==> src/rtl/bcd_pkg.sv <==
// Shared types and BCD constants for the digit-serial BCD subtractor.
package bcd_pkg;

  typedef enum logic [1:0] {IDLE, CMP, SUB, DONE} state_t;

  localparam logic [3:0] BCD_MAX  = 4'd9;
  localparam logic [3:0] BCD_BASE = 4'd10;

  function automatic logic is_bcd(input logic [3:0] digit);
    return (digit <= BCD_MAX);
  endfunction

endpackage

==> src/rtl/bcd_digit_sub.sv <==
// Single-digit BCD subtract: d = x - y - bin, wrapped into 0..9 with borrow out.
// Purely combinational (zero latency), no flow control.
module bcd_digit_sub
  import bcd_pkg::*;
(
  input  logic [3:0] x,
  input  logic [3:0] y,
  input  logic       bin,
  output logic [3:0] d,
  output logic       bout
);

  logic [4:0] w_raw;

  always_comb begin
    w_raw = {1'b0, x} - {1'b0, y} - {4'b0000, bin};
    bout  = w_raw[4];
    // A negative raw result wraps mod 16, so adding ten lands back in 0..9.
    d     = w_raw[3:0] + (w_raw[4] ? BCD_BASE : 4'd0);
  end

endmodule

==> src/rtl/bcd_sub_seq.sv <==
// Digit-serial |a-b| in packed BCD: MSD-first magnitude compare, then LSD-first borrow-chain subtract.
// Latency k+NDIG+1 cycles (1 on bad input); result holds in DONE until out_ready, operands accepted only in IDLE.
module bcd_sub_seq
  import bcd_pkg::*;
#(
  parameter int NDIG = 4
) (
  input  logic              clk,
  input  logic              rst_n,
  input  logic              in_valid,
  output logic              in_ready,
  input  logic [4*NDIG-1:0] a,
  input  logic [4*NDIG-1:0] b,
  output logic              out_valid,
  input  logic              out_ready,
  output logic [4*NDIG-1:0] diff,
  output logic              neg,
  output logic              err,
  output logic              busy
);

  localparam int            W    = 4 * NDIG;
  localparam int            IW   = (NDIG > 1) ? $clog2(NDIG) : 1;
  localparam logic [IW-1:0] LAST = IW'(NDIG - 1);

  state_t        r_state;
  state_t        w_next;
  logic [W-1:0]  r_a;
  logic [W-1:0]  r_b;
  logic [W-1:0]  r_diff;
  logic [IW-1:0] r_idx;
  logic          r_borrow;
  logic          r_neg;
  logic          r_err;
  logic          r_out_valid;

  logic          w_accept;
  logic          w_handshake;
  logic          w_in_err;
  logic [3:0]    w_a_dig;
  logic [3:0]    w_b_dig;
  logic [3:0]    w_x;
  logic [3:0]    w_y;
  logic [3:0]    w_d;
  logic          w_bout;

  assign in_ready    = (r_state == IDLE);
  assign busy        = (r_state != IDLE);
  assign out_valid   = r_out_valid;
  assign diff        = r_diff;
  assign neg         = r_neg;
  assign err         = r_err;
  assign w_accept    = in_valid && in_ready;
  assign w_handshake = r_out_valid && out_ready;

  always_comb begin
    w_in_err = 1'b0;
    for (int i = 0; i < NDIG; i++) begin
      if (!is_bcd(a[4*i +: 4]) || !is_bcd(b[4*i +: 4])) w_in_err = 1'b1;
    end
  end

  // Digit select for the shared compare/subtract datapath.
  always_comb begin
    w_a_dig = 4'd0;
    w_b_dig = 4'd0;
    for (int i = 0; i < NDIG; i++) begin
      if (IW'(i) == r_idx) begin
        w_a_dig = r_a[4*i +: 4];
        w_b_dig = r_b[4*i +: 4];
      end
    end
  end

  assign w_x = r_neg ? w_b_dig : w_a_dig;
  assign w_y = r_neg ? w_a_dig : w_b_dig;

  bcd_digit_sub u_digit_sub (
    .x    (w_x),
    .y    (w_y),
    .bin  (r_borrow),
    .d    (w_d),
    .bout (w_bout)
  );

  always_ff @(posedge clk or negedge rst_n) begin
    if (!rst_n) r_state <= IDLE;
    else        r_state <= w_next;
  end

  always_comb begin
    w_next = r_state;
    case (r_state)
      IDLE: if (w_accept) w_next = w_in_err ? DONE : CMP;
      CMP:  if ((w_a_dig != w_b_dig) || (r_idx == '0)) w_next = SUB;
      SUB:  if (r_idx == LAST) w_next = DONE;
      DONE: if (w_handshake) w_next = IDLE;
      default: w_next = IDLE;
    endcase
  end

  always_ff @(posedge clk or negedge rst_n) begin
    if (!rst_n) begin
      r_a         <= '0;
      r_b         <= '0;
      r_diff      <= '0;
      r_idx       <= '0;
      r_borrow    <= 1'b0;
      r_neg       <= 1'b0;
      r_err       <= 1'b0;
      r_out_valid <= 1'b0;
    end else begin
      // Registered from the state, so valid appears one cycle after entering DONE.
      r_out_valid <= (r_state == DONE) && !w_handshake;
      case (r_state)
        IDLE: begin
          if (w_accept) begin
            r_a      <= a;
            r_b      <= b;
            r_diff   <= '0;
            r_neg    <= 1'b0;
            r_err    <= w_in_err;
            r_idx    <= LAST;
            r_borrow <= 1'b0;
          end
        end
        CMP: begin
          if (w_a_dig != w_b_dig) begin
            r_neg <= (w_a_dig < w_b_dig);
            r_idx <= '0;
          end else if (r_idx == '0) begin
            r_neg <= 1'b0;
            r_idx <= '0;
          end else begin
            r_idx <= r_idx - 1'b1;
          end
        end
        SUB: begin
          for (int i = 0; i < NDIG; i++) begin
            if (IW'(i) == r_idx) r_diff[4*i +: 4] <= w_d;
          end
          r_borrow <= w_bout;
          r_idx    <= (r_idx == LAST) ? '0 : r_idx + 1'b1;
        end
        default: ;
      endcase
    end
  end

  // Larger minus smaller magnitude can never borrow out of the top digit.
  a_no_final_borrow: assert property (@(posedge clk) disable iff (!rst_n)
    (r_state == SUB && r_idx == LAST) |-> !w_bout);

  a_valid_ready_excl: assert property (@(posedge clk) disable iff (!rst_n)
    !(out_valid && in_ready));

endmodule
==> config.mk <==
export PLATFORM = ihp-sg13g2
export DESIGN_NAME = bcd_sub_seq
export DESIGN_NICKNAME = d
export VERILOG_FILES = /design/src/rtl/bcd_pkg.sv /design/src/rtl/bcd_digit_sub.sv /design/src/rtl/bcd_sub_seq.sv
export SDC_FILE = /design/constraint.sdc
export NUM_CORES = 1
export LEC_CHECK = 0
export ABC_AREA = 0
export BUFFER_PORTS_ARGS = -buffer_cell sg13g2_buf_2
export CAP_MARGIN = 20
export CELL_PAD_IN_SITES_DETAIL_PLACEMENT = 0
export CELL_PAD_IN_SITES_GLOBAL_PLACEMENT = 1
export CORE_MARGIN = 17
export CORE_UTILIZATION = 50
export DETAILED_ROUTE_END_ITERATION = 7
export PLACE_DENSITY_LB_ADDON = 0.08
export SLEW_MARGIN = 20
export SYNTH_ARGS = -nofsm -noshare
export SYNTH_HDL_FRONTEND = slang
export SYNTH_SLANG_ARGS = --single-unit
==> constraint.sdc <==
create_clock -name clk -period 2.8 [get_ports clk]
set_input_delay 0.14 -clock clk [delete_from_list [all_inputs] [get_ports clk]]
set_output_delay 0.14 -clock clk [all_outputs]
set_load 0.03 [all_outputs]
==> results of run 1 <==
-- layout make-up --
cell class	instances	area, um2
clock buffer	9	131
fill	530	4150
timing repair buffer	76	655
multi-input combinational	176	2280
inverter	9	49.0
sequential	56	2740
-- flip-flops by register name, summed over array words and instances (netlist names) --
signal,cells
err,1
r_a,16
r_borrow,1
out_valid,1
r_b,16
neg,1
r_idx,2
r_state,2
diff,16
-- synthesized netlist by cell type (all sizes together) --
| master | number |
|---|---|
| dfrbpq | 56 |
| mux2 | 45 |
| o21ai | 24 |
| nand2 | 17 |
| nor2 | 12 |
| a21oi | 11 |
| buf | 10 |
| and2 | 9 |
| inv | 9 |
| nand2b | 9 |
| mux4 | 8 |
| nor2b | 8 |
| nor3 | 5 |
| xnor2 | 5 |
| a21o | 4 |
| nand3 | 4 |
| nand4 | 4 |
| nand3b | 3 |
| a22oi | 2 |
| xor2 | 2 |
| a221oi | 1 |
| and3 | 1 |
| nor4 | 1 |
| or2 | 1 |
-- critical path: stages (launching register included) --
cell      delay (ns)
dfrbpq_1        0.28
buf_2           0.25
mux4_1          0.34
nand2b_1        0.08
a21o_1          0.13
a22oi_1         0.08
buf_1           0.15
nor2b_1         0.10
a221oi_1        0.16
nand4_1         0.16
xnor2_1         0.19
mux2_1          0.14
-- kinds of logic (layout without fill, tap and decap cells) --
group                     Yosys count  in the layout  synth area share
AOI/OAI and AO/OA                  42             42            0.0770
xor gates and xnor gates            7              7            0.0194
buffers and inverters              19             94            0.0442
DFF                                56             56             0.522
muxes                              53             53             0.214
and+or+nand+nor                    74             74             0.123
-- cell usage in the layout (no fill, tap or decap) --
cell and instances:
buf_4 9, nand3b_1 3, nand3_1 4, xor2_1 2, nand4_1 4, and2_1 9
nand2b_1 8, xnor2_1 5, a21oi_1 11, a21o_1 4, mux2_1 45, inv_1 9
nand2_1 17, a221oi_1 1, mux4_1 8, nor2_1 12, nor3_1 5, nor4_1 1
and3_1 1, buf_1 19, nor2b_1 8, o21ai_1 24, dfrbpq_1 56, nand2b_2 1
or2_1 1, buf_2 57, a22oi_1 2
-- metrics by stage --
step / area [um2] / setup WS [ns] / utilization
detailed placement: 5720 / 0.636 / 0.572
global placement: 5720 / 0.730 / 0.572
CTS: 5850 / 0.605 / 0.585
global route: 5850 / 0.423 / 0.585
finish: 5850 / 0.619 / 0.585
floorplan: 5250 / 1.09 / -
-- worst min-delay path by stage --
stage                     end  slack, ns
finish              out_valid       0.06
global route        out_valid       0.04
CTS                 out_valid       0.05
detailed placement    diff[2]       0.28
global placement      diff[6]       0.28
floorplan           out_valid       0.23
-- layer usage --
metal	global-route usage	vias to the layer above
Metal1	-	1093
Metal3	0.124	18
Metal4	0	0
Metal2	0.185	965
Metal5	0	-
==> results.cfg, run 1 <==
[floorplanning]
core.rowCount = 26
fp.dieH_um = 136
die_w_um = 136
dieArea_um2 = 18600
taps = 0
coreArea_um2 = 10000
start_util = 0.525
io-pin-count = 57

[logic_synthesis]
yosysTopAreaCell = dfrbpq_1
netlist_instances = 251
synth.ff_latch_count = 56
synth_area_um2 = 5250
synth_area_leaders = dfrbpq_1 52%, mux2_1 16%, mux4_1 5.8%, o21ai_1 4.1%, nand2_1 2.3%
ys_seq_area_frac = 0.522
netlist.area_leader.share = 0.522
yosysWarningCount = 1
syn_area_per_cell_um2 = 20.9
synth_nets = 287
yosysUniqueCellTypes = 28

[route]
wl_per_cell_um = 29.4
antenna_left = 0
highest_layer = Metal4
dr_wl_metal3_mm = 4.43
vias = 2076
viasPerCell = 6.37
drt_pre_antenna_iters = 4
wl_metal2_mm = 5.01
drc = 0
wl_mm = 9.58
dr.first_iter.drc_count = 92
metal4_wirelength_um = 141

[worst_hold_path]
hp-start = out_ready
hold_path_class = in2reg
whs_path_depth = 2

[placed_design]
io_buffers = 56
dp_hpwl_mm = 7.65
dp.cells = 317
gp_congestion = 0.500

[timing]
worst_pin_slew_ns = 0.278
drv_fanout = 0
finalCritPeriodShare = 0.779
hold_viol = 0
rsz0062_at_grt = no
clock.fmax_mhz = 458
final_max_slew_viol_count = 0
skew_ns = 0.00626
final-setup-viol-count = 0
whs_ns = 0.0648
period_needed_ns = 2.18
fin_tns_setup_ns = 0
slew_headroom = 0.889

[final_layout]
area_delta_synth_final_pct = 11.5
antennaDiodeCount = 0
fin_cells = 326
layout.nets = 364
drive_gt1_frac = 0.206

[setup_path]
worstReg2RegEnd = diff[3]
arrival_ns = 2.31
critPathKind = reg2reg
startpoint_type = flip-flop
r2r_start = r_idx[0]
rr_worst_depth = 11
ff2ff_setup_slack_ns = 0.62
crit_fanout = 8
timing.critical_path.from = r_idx[0]
required_ns = 2.92
end_kind = flip-flop
endpoint = diff[3]

[global_route]
grt_first_pass_wirelength_mm = 15.2
grt_max_degree = 9
grt_antenna_before_repair = 0
globalRouteOverflowTotal = 0
grt_util_all_layers = 0.0754
first_global_vias = 2294

[clocking]
cts_setup_buffers = 0
cts_made_buffers = 9
clk_latency_ns = 0.24
cts_sinks = 56
cts_root_buf = buf_4
clk_pin_slew_ns = 0.05
ctsResizeCount = 0
clock_path_buffers = 2
cts_max_level = 3
hold_buffers = 0
cts_tree = done

[job]
drv_cap = 0

[outcome]
status = finished clean
Power of run 1 is left out: the tool's default activity adds up to more than one toggle a clock period on the data nets, which glitch-free logic cannot reach.
==> run 2, diff against run 1 <==
CORE_UTILIZATION = 42   (was 50)
clock period = 1.8 ns   (was 2.8 ns; I/O delays follow)
==> results.cfg, run 2 (synthesized netlist as in run 1, its figures left out) <==
[clocking]
cts_tree = done
cts_sinks = 56
cts_root_buf = buf_4
cts_made_buffers = 9
clk_latency_ns = 0.24
clock_path_buffers = 2
clk_pin_slew_ns = 0.05
cts_max_level = 3

[timing]
hold_viol = 0
slew_headroom = 0.904
skew_ns = 0.00524
final_max_slew_viol_count = 0
fin_tns_setup_ns = -0.0816
worst_pin_slew_ns = 0.240
fin_ws_ns = -0.0294
period_needed_ns = 1.83
final-setup-viol-count = 4
rsz0062_at_grt = yes
finalCritPeriodShare = 1.02
drv_fanout = 0
clock.fmax_mhz = 547

[route]
drc = 0
dr.first_iter.drc_count = 84
wl_mm = 9.71
viasPerCell = 6.00
wl_per_cell_um = 27.3
antenna_left = 0
vias = 2137
drt_pre_antenna_iters = 4

[setup_path]
critPathKind = reg2reg
end_kind = flip-flop
startpoint_type = flip-flop
required_ns = 1.92
crit_fanout = 4
arrival_ns = 1.95

[floorplanning]
fp.dieH_um = 146
coreArea_um2 = 12200
die_w_um = 146
core.rowCount = 29
dieArea_um2 = 21300
start_util = 0.430
taps = 0
io-pin-count = 57

[outcome]
status = complete, but fails checks
violations = negative setup slack

[placed_design]
dp_hpwl_mm = 7.71
gp_congestion = 0.495
io_buffers = 56

[final_layout]
final_cell_mix = 67 x buf_2, 55 x dfrbpq_1, 45 x mux2_1, 33 x buf_1, 24 x o21ai_1
drive_gt1_frac = 0.247
mostFrequentLayoutCell = buf_2
fillers = 715
antennaDiodeCount = 0
layout.nets = 394
area_delta_synth_final_pct = 17.6

[worst_hold_path]
hold_path_class = in2reg

[job]
drv_cap = 0

[global_route]
first_global_vias = 2397
grt_util_all_layers = 0.0646
grt_max_degree = 9
globalRouteOverflowTotal = 0
grt_antenna_before_repair = 0
grt_first_pass_wirelength_mm = 15.3
==> run 2: what timing repair did <==
action | 4_1_cts | 5_1_grt
hold buffers | 0 | 1
pin swaps | 3 | 4
endpoints found under the setup margin | 4 | 12
setup buffers | 10 | 2
gates resized for setup | 4 | 6
endpoints found under the hold margin | 0 | 1
==> run 2: worst max-delay path: stages, from the launching register on <==
cell and delay [ns]:
dfrbpq_2 0.21, buf_8 0.09, mux4_1 0.22, nand2b_2 0.12
a21o_1 0.13, mux2_1 0.13, buf_1 0.08, xnor2_1 0.12
buf_1 0.10, nand3b_1 0.05, nand4_1 0.13, xnor2_1 0.12
buf_2 0.10, mux2_1 0.12
==> run 2: layer usage <==
metal | global-route usage | wire [um]
Metal2 | 0.152 | 5090
Metal3 | 0.111 | 4530
Metal4 | 0 | 90
Metal5 | 0 | 0
==> run 2: area by class of cell <==
class	count	area [um2]	area share
Sequential cell	56	2750	0.445
Multi-Input combinational cell	176	2300	0.372
Timing Repair Buffer	106	954	0.155
Clock buffer	9	131	0.0212
Inverter	9	49.0	0.00793
==> run 2: final timing paths <==
kind | from | endpoint | slack [ns] | cells after the start
setup / recovery | r_idx[0] | diff[3] | -0.03 | 13
hold / removal | b[4] | r_b[4] | 0.04 | 2
setup reg to reg | r_idx[0] | diff[3] | -0.03 | 13
hold reg to reg | err | err | 0.29 | 2
max in group asynchronous | rst_n | r_b[3] | 1.14 | 4
min in group asynchronous | rst_n | diff[7] | 0.07 | 1
==> run 2: stage by stage <==
stage	setup slack (ns)	hold slack, ns	std cells	utilization	instance area, um2
2_1_floorplan	0.0860	0.177	251	-	5250
6_report	-0.0294	0.0444	356	0.506	6170
5_1_grt	-0.148	0.0128	356	0.506	6170
3_3_place_gp	-0.0186	0.255	334	0.484	5910
4_1_cts	-0.00467	0.000753	353	0.502	6120
3_5_place_dp	-0.0563	0.270	334	0.484	5910
Power of run 2 is left out for the same reason.
==> run 3, diff against run 2 <==
CORE_UTILIZATION = 43   (was 42)
CTS_BUF_LIST = sg13g2_buf_2 sg13g2_buf_4 sg13g2_buf_8   (was unset)
==> results.cfg, run 3 (synthesized netlist as in run 1, its figures left out) <==
[outcome]
status = finished clean

[route]
wl_per_cell_um = 28.0
wl_mm = 9.98
drt_pre_antenna_iters = 4
antenna_left = 0
drc = 0
viasPerCell = 5.99
vias = 2137
dr.first_iter.drc_count = 99

[setup_path]
crit_chain = buf_8 > mux4_1 > nand2b_2 > a21o_1 > mux2_1 > buf_1 > xnor2_1 > a22oi_1 > nand4_1 > xnor2_1 > mux2_1
cp_slowest_stage_delay_ns = 0.23
cp_slowest_cell = mux4_1
crit_fanout = 4
arrival_ns = 1.91
startpoint_type = flip-flop
required_ns = 1.93
critPathKind = reg2reg
end_kind = flip-flop
crit_family = multiplexers
path_buf_inv = 2

[floorplanning]
io-pin-count = 57
fp.dieH_um = 145
coreArea_um2 = 11600
taps = 0
die_w_um = 145
dieArea_um2 = 20900
core.rowCount = 28
start_util = 0.451

[timing]
hold_viol = 0
worst_pin_slew_ns = 0.255
drv_fanout = 0
final-setup-viol-count = 0
rsz0062_at_grt = yes
slew_headroom = 0.898
final_max_slew_viol_count = 0
finalCritPeriodShare = 0.993
period_needed_ns = 1.79
clock.fmax_mhz = 559
skew_ns = 0.0138

[worst_hold_path]
hold_path_class = in2reg

[global_route]
metal4_usage = 0.000876
first_global_vias = 2374
grtUsagemetal3 = 0.116
top_usage_layer = Metal2
grt_first_pass_wirelength_mm = 15.4
grt_util_all_layers = 0.0665
use_metal2 = 0.153
grt_antenna_before_repair = 0
grt_max_degree = 9
globalRouteOverflowTotal = 0

[final_layout]
fin_cells = 357
final_cell_mix = 67 x buf_2, 54 x dfrbpq_1, 45 x mux2_1, 35 x buf_1, 24 x o21ai_1
layout.nets = 395
fillers = 668
mostFrequentLayoutCell = buf_2
antennaDiodeCount = 0
area_delta_synth_final_pct = 17.8
drive_gt1_frac = 0.258

[placed_design]
gp_congestion = 0.491
dp.cells = 341
dp_hpwl_mm = 8.08
io_buffers = 56

[clocking]
clk_latency_ns = 0.24
cts_sinks = 56
cts_tree = done
clk_pin_slew_ns = 0.06
hold_buffers = 0
cts_max_level = 3
clock_path_buffers = 2
cts_root_buf = buf_4
cts_made_buffers = 9

[job]
drv_cap = 0
-- run 3: changes by cell type in the layout (fill, tap and decap cells not counted), sizes merged --
cell | previous run | this run
dlygate4sd3 | 1 | 0
buf | 114 | 116
-- run 3: layer usage --
layer   part of all wire  wire length [um]  up-vias
Metal4             0.017               173        0
Metal5                 0                 0        -
Metal2              0.51              5090      952
Metal1                 -                 -     1158
Metal3              0.47              4720       27
-- run 3: what timing repair did --
item                       CTS  global route
setup endpoints to repair    7            12
pin swaps                    4             7
setup buffers                3             4
resized for setup           10             6
-- run 3: path summary, 6_finish.rpt --
| kind | start | endpoint | slack (ns) | cells after the start |
|---|---|---|---|---|
| worst min register to register | diff[6] | diff[6] | 0.29 | 2 |
| min in group asynchronous | rst_n | diff[4] | 0.06 | 1 |
| max in group asynchronous | rst_n | r_b[4] | 1.21 | 3 |
| worst max register to register | r_idx[0] | diff[3] | 0.01 | 11 |
| worst max-delay path | r_idx[0] | diff[3] | 0.01 | 11 |
| worst min-delay path | out_ready | out_valid | 0.04 | 2 |
-- run 3: per-stage QoR --
step / setup WS, ns / setup TNS (ns) / cell area (um2) / util / hold WS, ns
after global routing: -0.161 / -1.10 / 6190 / 0.532 / 0.0138
after floorplan: 0.0860 / 0 / 5250 / - / 0.177
final: 0.0120 / 0 / 6190 / 0.532 / 0.0378
after global placement: 0.0113 / 0 / 5950 / 0.511 / 0.269
after detailed placement: -0.0575 / -0.202 / 5950 / 0.511 / 0.265
after CTS: -0.0268 / -0.0509 / 6130 / 0.527 / 0.0207
-- run 3: worst register-to-register path: stages (launching register included) --
cell,delay [ns]
dfrbpq_2,0.21
buf_8,0.08
mux4_1,0.23
nand2b_2,0.12
a21o_1,0.12
mux2_1,0.13
buf_1,0.08
xnor2_1,0.12
a22oi_1,0.10
nand4_1,0.14
xnor2_1,0.19
mux2_1,0.15
-- run 3: area by class of cell --
cell class                      instances  area (um2)  share of cell area
Sequential cell                        56        2750               0.444
Multi-Input combinational cell        176        2310               0.373
Timing Repair Buffer                  107         953               0.154
Clock buffer                            9         131              0.0211
Inverter                                9        49.0             0.00792
Power of run 3 is left out for the same reason.
